--- config.mk ---
export PLATFORM = ihp-sg13g2
export DESIGN_NAME = pipe_hazard_ctrl
export DESIGN_NICKNAME = d
export VERILOG_FILES = /design/src/rtl/pipe_hazard_ctrl_pkg.sv /design/src/rtl/pipe_hazard_ctrl_div.sv /design/src/rtl/pipe_hazard_ctrl.sv
export SDC_FILE = /design/constraint.sdc
export NUM_CORES = 1
export LEC_CHECK = 0
export BUFFER_PORTS_ARGS = -buffer_cell sg13g2_buf_2
export CORE_UTILIZATION = 40
export DETAILED_ROUTE_END_ITERATION = 10
export GPL_TIMING_DRIVEN = 0
export PLACE_DENSITY_LB_ADDON = 0.12
export SYNTH_ARGS = -nofsm -noshare
export SYNTH_HDL_FRONTEND = slang
export SYNTH_SLANG_ARGS = --single-unit
--- constraint.sdc ---
create_clock -name clk -period 1.6 [get_ports clk]
set_input_delay 0.16 -clock clk [delete_from_list [all_inputs] [get_ports clk]]
set_output_delay 0.16 -clock clk [all_outputs]
set_load 0.01 [all_outputs]
--- src/rtl/pipe_hazard_ctrl_pkg.sv ---
// Shared widths, reset PC, FSM encodings and the load-use compare for the hazard controller.
package pipe_hazard_ctrl_pkg;

  localparam int WORD_W    = 32;
  localparam int DIV_CNT_W = 6;

  localparam logic [WORD_W-1:0] PC_RST = 32'h1C00_0000;

  localparam logic [1:0] IC_FETCH      = 2'd0;
  localparam logic [1:0] IC_MISS       = 2'd1;
  localparam logic [1:0] IC_MISS_REDIR = 2'd2;
  localparam logic [1:0] IC_REDIR      = 2'd3;

  localparam logic [0:0] DIV_IDLE = 1'b0;
  localparam logic [0:0] DIV_BUSY = 1'b1;

  typedef struct packed {
    logic pc_stall;
    logic pc_redirect;
    logic if1_id_stall;
    logic if1_id_flush;
    logic id_ex_stall;
    logic id_ex_flush;
    logic ex_mem_stall;
    logic ex_mem_flush;
    logic mem_wb_stall;
  } ctrl_t;

  function automatic logic load_use(
    input logic       is_load,
    input logic [4:0] rd,
    input logic [4:0] rj,
    input logic       rj_used,
    input logic [4:0] rk,
    input logic       rk_used
  );
    return is_load && (rd != 5'd0) && ((rj_used && (rj == rd)) || (rk_used && (rk == rd)));
  endfunction

endpackage

--- src/rtl/pipe_hazard_ctrl_div.sv ---
// Divider occupancy counter: div_busy for DIV_LAT-1 cycles after a start accepted in IDLE.
// Latency: div_busy rises the cycle after start; registered state, no combinational path from start.
// Backpressure: none; starts seen while BUSY are dropped, dcache freezes do not pause the count.
module div_occupancy_cnt
  import pipe_hazard_ctrl_pkg::*;
#(
  parameter int DIV_LAT = 32
) (
  input  logic clk,
  input  logic rst,
  input  logic start,
  output logic div_busy
);

  localparam logic [DIV_CNT_W-1:0] CNT_LOAD = DIV_CNT_W'(DIV_LAT - 1);

  logic [0:0]           state_q;
  logic [DIV_CNT_W-1:0] cnt_q;

  always_ff @(posedge clk or posedge rst) begin
    if (rst) begin
      state_q <= DIV_IDLE;
      cnt_q   <= '0;
    end else if (state_q == DIV_IDLE) begin
      if (start) begin
        state_q <= DIV_BUSY;
        cnt_q   <= CNT_LOAD;
      end
    end else if (cnt_q == '0) begin
      state_q <= DIV_IDLE;
    end else begin
      cnt_q <= cnt_q - 1'b1;
    end
  end

  // The cnt==0 cycle is the result cycle, so it is deliberately not stalled.
  assign div_busy = (state_q == DIV_BUSY) && (cnt_q != '0);

endmodule

--- src/rtl/pipe_hazard_ctrl.sv ---
// Central stall/flush/redirect controller for the five-stage pipeline, incl. deferred redirect over ICache refill.
// Latency: all controls are Mealy outputs of the current inputs and state; deferred redirect fires 1 cycle after icache_ready.
// Backpressure: dcache_stall freezes every stage; REDIR is held until the redirect can actually be issued.
module pipe_hazard_ctrl
  import pipe_hazard_ctrl_pkg::*;
#(
  parameter int DIV_LAT = 32
) (
  input  logic              clk,
  input  logic              rst,
  input  logic              dcache_stall,
  input  logic              icache_miss,
  input  logic              icache_ready,
  input  logic              ex_branch_taken,
  input  logic [WORD_W-1:0] ex_branch_target,
  input  logic              ex_is_load,
  input  logic [4:0]        ex_rd,
  input  logic [4:0]        id_rj,
  input  logic [4:0]        id_rk,
  input  logic              id_rj_used,
  input  logic              id_rk_used,
  input  logic              ex_div_start,
  output logic              pc_stall,
  output logic              pc_redirect,
  output logic [WORD_W-1:0] pc_redirect_target,
  output logic              if1_id_stall,
  output logic              if1_id_flush,
  output logic              id_ex_stall,
  output logic              id_ex_flush,
  output logic              ex_mem_stall,
  output logic              ex_mem_flush,
  output logic              mem_wb_stall,
  output logic              div_busy
);

  logic [1:0]        ic_state_q, ic_state_d;
  logic [WORD_W-1:0] redir_q, redir_d;
  logic              lu;
  logic              ic_wait;
  logic              redir_go;
  ctrl_t             ctrl;

  div_occupancy_cnt #(.DIV_LAT(DIV_LAT)) u_div (
    .clk      (clk),
    .rst      (rst),
    .start    (ex_div_start),
    .div_busy (div_busy)
  );

  assign lu = load_use(ex_is_load, ex_rd, id_rj, id_rj_used, id_rk, id_rk_used);

  assign ic_wait = (ic_state_q == IC_MISS) || (ic_state_q == IC_MISS_REDIR) ||
                   ((ic_state_q == IC_FETCH) && icache_miss);

  // REDIR only retires once the redirect really reaches the PC; a fresh branch supersedes redir_q.
  assign redir_go = (ic_state_q == IC_REDIR) && !dcache_stall &&
                    (ex_branch_taken || (!div_busy && !lu));

  always_comb begin
    ic_state_d = ic_state_q;
    redir_d    = redir_q;
    case (ic_state_q)
      IC_FETCH: begin
        if (icache_miss) begin
          if (ex_branch_taken) begin
            ic_state_d = IC_MISS_REDIR;
            redir_d    = ex_branch_target;
          end else begin
            ic_state_d = IC_MISS;
          end
        end
      end
      IC_MISS: begin
        if (ex_branch_taken) begin
          redir_d    = ex_branch_target;
          ic_state_d = icache_ready ? IC_REDIR : IC_MISS_REDIR;
        end else if (icache_ready) begin
          ic_state_d = IC_FETCH;
        end
      end
      IC_MISS_REDIR: begin
        if (ex_branch_taken) redir_d = ex_branch_target;
        if (icache_ready)    ic_state_d = IC_REDIR;
      end
      default: begin
        if (redir_go) ic_state_d = IC_FETCH;
      end
    endcase
  end

  always_ff @(posedge clk or posedge rst) begin
    if (rst) begin
      ic_state_q <= IC_FETCH;
      redir_q    <= PC_RST;
    end else begin
      ic_state_q <= ic_state_d;
      redir_q    <= redir_d;
    end
  end

  always_comb begin
    ctrl               = '0;
    pc_redirect_target = ex_branch_taken ? ex_branch_target : redir_q;
    if (rst) begin
      pc_redirect_target = PC_RST;
    end else if (dcache_stall) begin
      ctrl.pc_stall     = 1'b1;
      ctrl.if1_id_stall = 1'b1;
      ctrl.id_ex_stall  = 1'b1;
      ctrl.ex_mem_stall = 1'b1;
      ctrl.mem_wb_stall = 1'b1;
    end else if (ex_branch_taken) begin
      // While a refill is outstanding the redirect is parked in redir_q and the PC holds.
      ctrl.pc_redirect  = (ic_state_q == IC_REDIR) || ((ic_state_q == IC_FETCH) && !icache_miss);
      ctrl.pc_stall     = !ctrl.pc_redirect;
      ctrl.if1_id_flush = 1'b1;
      ctrl.id_ex_flush  = 1'b1;
    end else if (div_busy) begin
      ctrl.pc_stall     = 1'b1;
      ctrl.if1_id_stall = 1'b1;
      ctrl.id_ex_stall  = 1'b1;
      ctrl.ex_mem_flush = 1'b1;
    end else if (lu) begin
      ctrl.pc_stall     = 1'b1;
      ctrl.if1_id_stall = 1'b1;
      ctrl.id_ex_flush  = 1'b1;
    end else if (ic_state_q == IC_REDIR) begin
      ctrl.pc_redirect  = 1'b1;
      ctrl.if1_id_flush = 1'b1;
    end else if (ic_wait) begin
      ctrl.pc_stall     = 1'b1;
      ctrl.if1_id_flush = 1'b1;
    end
  end

  assign pc_stall     = ctrl.pc_stall;
  assign pc_redirect  = ctrl.pc_redirect;
  assign if1_id_stall = ctrl.if1_id_stall;
  assign if1_id_flush = ctrl.if1_id_flush;
  assign id_ex_stall  = ctrl.id_ex_stall;
  assign id_ex_flush  = ctrl.id_ex_flush;
  assign ex_mem_stall = ctrl.ex_mem_stall;
  assign ex_mem_flush = ctrl.ex_mem_flush;
  assign mem_wb_stall = ctrl.mem_wb_stall;

endmodule

==> Word level (Yosys, flattened, before mapping) <==
Cells that the tools add are included.
{ "totals": {"out_inout_bits": 42, "inputBits": 57, "elab_cells": 91, "regBits": 41} }
{ "classes": {"n_eq_ne": 9, "reduce_logical": 31, "n_mux": 46, "add_sub_neg": 1} }
{ "op_table": {"columns": ["operator", "n"], "rows": [
  ["two-way mux 32 bit", 3],
  ["one-hot mux 32 bit (2 select lines)", 1],
  ["two-way mux 1 bit", 30],
  ["two-way mux 6 bit", 3],
  ["two-way mux 2 bit", 7],
  ["== test 5 bit", 2],
  ["logical AND 1 bit", 10],
  ["two-way mux 9 bit", 1],
  ["logical NOT 6 bit", 1],
  ["inequality test 2 bit (second input constant)", 3],
  ["one-hot mux 2 bit (3 select lines)", 1],
  ["nonzero test 6 bit", 1],
  ["subtractor 6 x 1 -> 6 bit (second input constant)", 1],
  ["logical NOT 1 bit", 5],
  ["logical OR 1 bit", 5],
  ["nonzero test 5 bit", 1],
  ["== test 2 bit (second input constant)", 2],
  ["AND reduction 2 bit", 2],
  ["AND reduction 4 bit", 1],
  ["nonzero test 2 bit", 2],
  ["nonzero test 4 bit", 1],
  ["inequality test 3 bit (second input constant)", 1],
  ["== test 2 x 1 -> 1 bit (second input constant)", 1],
  ["logical NOT 2 bit", 1],
  ["OR reduction 2 bit", 1]
]} }

==> Longest topological paths before layout <==
{ "logic_depth": {"ltp_word": 10, "depth_mapped": 8, "depth_no_buf": 6} }

==> Cells and area by module <==
From an unflattened synthesis, not the netlist that was laid out.
{ "hier_totals": {"cells_unflattened": 275, "hier_area_um2": 4448.9} }
{ "modules_own_cells": {"columns": ["module", "n_inst", "cells_per_inst", "seq_area_each_um2", "area_per_inst_um2"], "rows": [
  ["pipe_hazard_ctrl", 1, 235, 1665.6, 3810.2],
  ["div_occupancy_cnt", 1, 40, 342.9, 638.7]
]} }

==> Worst setup path before layout <==
Ideal clock, no wire load.
{ "synth_path": {"kind": "input to output", "start": "in rst", "end": "out if1_id_flush", "setup_slack_ps": 186, "n_path_buf": 1, "required_ps": 1440, "t_arrival_ps": 1254, "cell_stages": 4, "cell_sequence": "buf_1 > inv_1 > nand2_1 > nor3_1"} }
{ "synth_between": {"elab_chain_len": 1} }
{ "synth_rtl": {"columns": ["element", "line", "text"], "rows": [
  ["from (decl)", "pipe_hazard_ctrl.sv:10", "input logic rst,"],
  ["two-way mux 9 bit", "pipe_hazard_ctrl.sv:104", "if (rst) begin"],
  ["to (decl)", "pipe_hazard_ctrl.sv:27", "output logic if1_id_flush,"]
]} }
Every way passes these cells.

==> Final worst setup path <==
{ "layout_path": {"start": "reg ic_state_q[0]", "end": "reg redir_q[16]"} }
{ "layout_between": {"elab_chain_len": 4, "word_cells_on_any_way": 8, "classes_between": "eq/ne: 3; mux: 1; reduce/logical: 4"} }
{ "layout_rtl": {"columns": ["element", "line", "text"], "rows": [
  ["from (decl)", "pipe_hazard_ctrl.sv:36", "logic [1:0] ic_state_q, ic_state_d;"],
  ["from (signal assigned)", "pipe_hazard_ctrl.sv:96", "ic_state_q <= ic_state_d;"],
  ["== test 2 x 1 -> 1 bit or == test 2 bit (tied branches)", "pipe_hazard_ctrl.sv:62", "case (ic_state_q)"],
  ["OR reduction 2 bit (no line)", null, null],
  ["nonzero test 2 bit (no line)", null, null],
  ["AND reduction 2 bit (no line)", null, null],
  ["to (signal assigned)", "pipe_hazard_ctrl.sv:97", "redir_q <= redir_d;"],
  ["to (decl)", "pipe_hazard_ctrl.sv:37", "logic [WORD_W-1:0] redir_q, redir_d;"]
]} }
Parallel ways exist; a longest one is shown, timed or not.
A chain may end at the register's enable or synchronous reset.

==> metrics.md <==
| Metric | Value |
|---|---|
| Worst Hold Depth | 2 |
| R2R depth | 9 |
| Worst slew margin | 90.38% |
| Net Sw Frac | 23.41% |
| Worst EP arrival | 1530 ps |
| Clk Latency, worst-skew pair | 230 ps |
| Synthesis warning total | 1 |
| FMAX | 706.6 MHz |
| Synth unique cells | 25 |
| Synth top area share | 45.61% |
| Post-Syn Instances | 274 |
| Most instantiated cells after synthesis | nand2_1, dfrbpq_1, a21oi_1 |
| Mapped Avg Cell Area | 16.07 µm² |
| CP Class | reg -> reg |
| Most used DFF post-synth | dfrbpq_1 |
| Yosys reg bits | 41 |
| Bufs and invs on worst path | 5 |
| GRT Overall Usage | 7.354% |
| CTS tree | done |
| Port buffer count | 97 |
| # Post-CTS Setup Buffers | 0 |
| Slowest-stage cell, CP | mux2_1 |
| CP Launch Type | flop |
| Row count | 27 |
| Global-route wire length before repair | 16050 µm |
| Clk root buf | buf_4 |
| Io pins | 99 |
| Fin. Hold Viols | 0 |
| Hold/Removal Path Class | in -> reg |
| Req. time, crit path | 1710 ps |
| Metal2 wire length | 5395 µm |
| Worst setup path start | ic_state_q[0] |
| Worst R2R End | redir_q[16] |
| # diodes | 0 |
| Core Area | 0.01068 mm² |
| Max cap viols | 0 |
| Min-Delay Endpoint | redir_q[27] |
| Leakage power | 0.3485 µW |
| Router iterations before antenna repair | 4 |
| HP Start | ex_branch_target[27] |
| Critical path cell sequence | buf_8 > buf_1 > nor3_2 > a21oi_2 > nand2_1 > buf_8 > buf_8 > buf_1 > mux2_1 |
| Antenna violations before repair | 0 |
| # H-tree levels | 3 |
| Max VDD drop | 6.002 mV |
| Number of global-route vias before repair | 2462 |
| Power Density | 676.8 mW/mm² |
| Antenna-violating nets left | 0 |
| Clock tree sinks | 41 |
| Top delay family on crit path | buffers and inverters |
| Clock Path Buffers | 2 |
| Post-layout util | 52.58% |
| Reg2reg start | ic_state_q[0] |
| Cts bufs inserted | 9 |
| Area contributors post-synth | dfrbpq_1, nand2_1, mux2_1 |
| Layout cell share with drive strength beyond 1 | 29.10% |
| RD Place Congestion | 0.5843 |
| Clock Power Share | 12.2% |
| Inst Count DP | 393 |
| Status | finished, final reports clean |
| Reg clk slew, reported paths | 40 ps |
| Total Die Area | 0.01958 mm² |
| Vias per std cell | 5.506 |
| Die width | 139.9 µm |
| Drt wl/cell | 25.44 µm |
| Top sig layer | Metal4 |
| Pwr Total | 3801 µW |
| CP most frequent cell | buf_8 |
| Post-route insts no fill | 409 |
| Reg power frac | 58.8% |
| Grt total ovfl | 0 |
| Worst hold margin | 81.65 ps |
| Metal3 routed WL | 4899 µm |
| # setup viols final | 0 |
| Post-Syn Nets | 331 |
| Post-synthesis sequential area ratio | 45.61% |
| Iter 0 DRT Violations | 98 |
| Die height | 139.9 µm |
| Final #Nets | 461 |
| Leading area contributor after synthesis | dfrbpq_1 |
| Initial Util | 41.23% |
| Crit. End Element | flop |
| Internal power | 2911 µW |
| # DRC | 0 |
| Synthesized area | 0.004404 mm² |
| Final period util | 88.45% |
| P_sw | 889.6 µW |
| Metal4 WL | 112 µm |
| Largest net degree at the start of global routing | 9 |
| Post-Place Setup Slack | 189.2 ps |
| Final WL | 10410 µm |
| Final Skew | 2.276 ps |
| Worst reg2reg setup slack | 180 ps |
| Crit-path max cell delay | 220 ps |
| Max-fanout violation count | 0 |
| Post-route setup slack | 184.8 ps |
| Tap Count | 0 |
| Synth-to-Final Area Change | 27.52% |
| RSZ-0062 raised after global routing | no |
| HPWL after DPL | 8638 µm |
| Top-count cell post-synth | nand2_1 |
| Worst slew pin tran | 241.2 ps |
| Via count | 2252 |
| Levels on crit path | 9 |
| Slew Viols, Final | 0 |
| Critical path fanouts, max | 8 |
| Logic pwr share | 29.1% |
| Tmin final | 1415 ps |
[cell usage in the layout (no fill, tap or decap), types with 3 or more instances in the layout]
cell type and count:
o21ai_1 13, nand2_1 73, nor2_1 7, nor4_2 3
buf_4 9, buf_2 97, dfrbpq_1 41, buf_8 5
xor2_1 8, nor3_1 9, nand2b_1 4, mux2_1 29
a21oi_1 35, buf_1 34, nor2b_1 4, and2_1 7
inv_1 15
[layout make-up]
class | instances | area, µm²
Inverter | 8 | 43.55
Multi-Input combinational cell | 208 | 2150
Buffer | 17 | 205.0
Clock inverter | 7 | 38.10
Fill cell | 633 | 5064
Timing Repair Buffer | 119 | 1040
Clock buffer | 9 | 130.6
Sequential cell | 41 | 2009
[timing repair]
item | in CTS | in global routing
hold buffers | 0 | 0
resized for setup | 0 | 1
endpoints found under the setup margin | 0 | 1
[worst reg2reg max path, delay by kind of cell (launching register included)]
family                 cells  stage delay, ps
buffers and inverters      5             610
AOI/OAI and AO/OA          1              60
muxes                      1             220
and+or+nand+nor            2             230
DFF                        1             190
[cell families after synthesis]
family / share of synthesized area (%)
compound gates: 11.70
buf+inv: 5.645
flops: 45.61
simple gates: 21.80
xor+xnor: 3.296
mux: 11.95
[worst max-delay path by stage]
stage	end	slack [ps]
final	redir_q[16]	180
after global routing	pc_redirect	30
after CTS	pc_redirect	160
after detailed placement	redir_q[21]	190
after global placement	if1_id_flush	-250
after floorplan	if1_id_flush	190
[registers in the layout, indices dropped and copies added, names as in the netlist]
register,flops
u_div.state_q,1
redir_q,32
u_div.cnt_q,6
ic_state_q,2
[metrics by stage]
stage | setup TNS [ps] | cell area [µm²]
after global placement | -3680 | 5284
after detailed placement | 0 | 5443
final | 0 | 5616
after global routing | 0 | 5616
after floorplan | 0 | 4404
after CTS | 0 | 5612
[metal layers]
metal | track usage, % | vias to the layer above
Metal3 | 12.24 | 21
Metal1 | - | 1222
Metal2 | 17.80 | 1009
Metal5 | 0 | -
Metal4 | 0 | 0
[power by group through the flow]
stage                     clock network [µW]  logic (µW)  registers [µW]
after floorplan                            0         799            2200
after global placement                     0        1070            2240
after detailed placement                   0        1110            2250
after CTS                                472        1120            2230
after global routing                     521        1230            2270
final                                    462        1110            2230
Note: power is estimated with default switching activity, not from simulation.
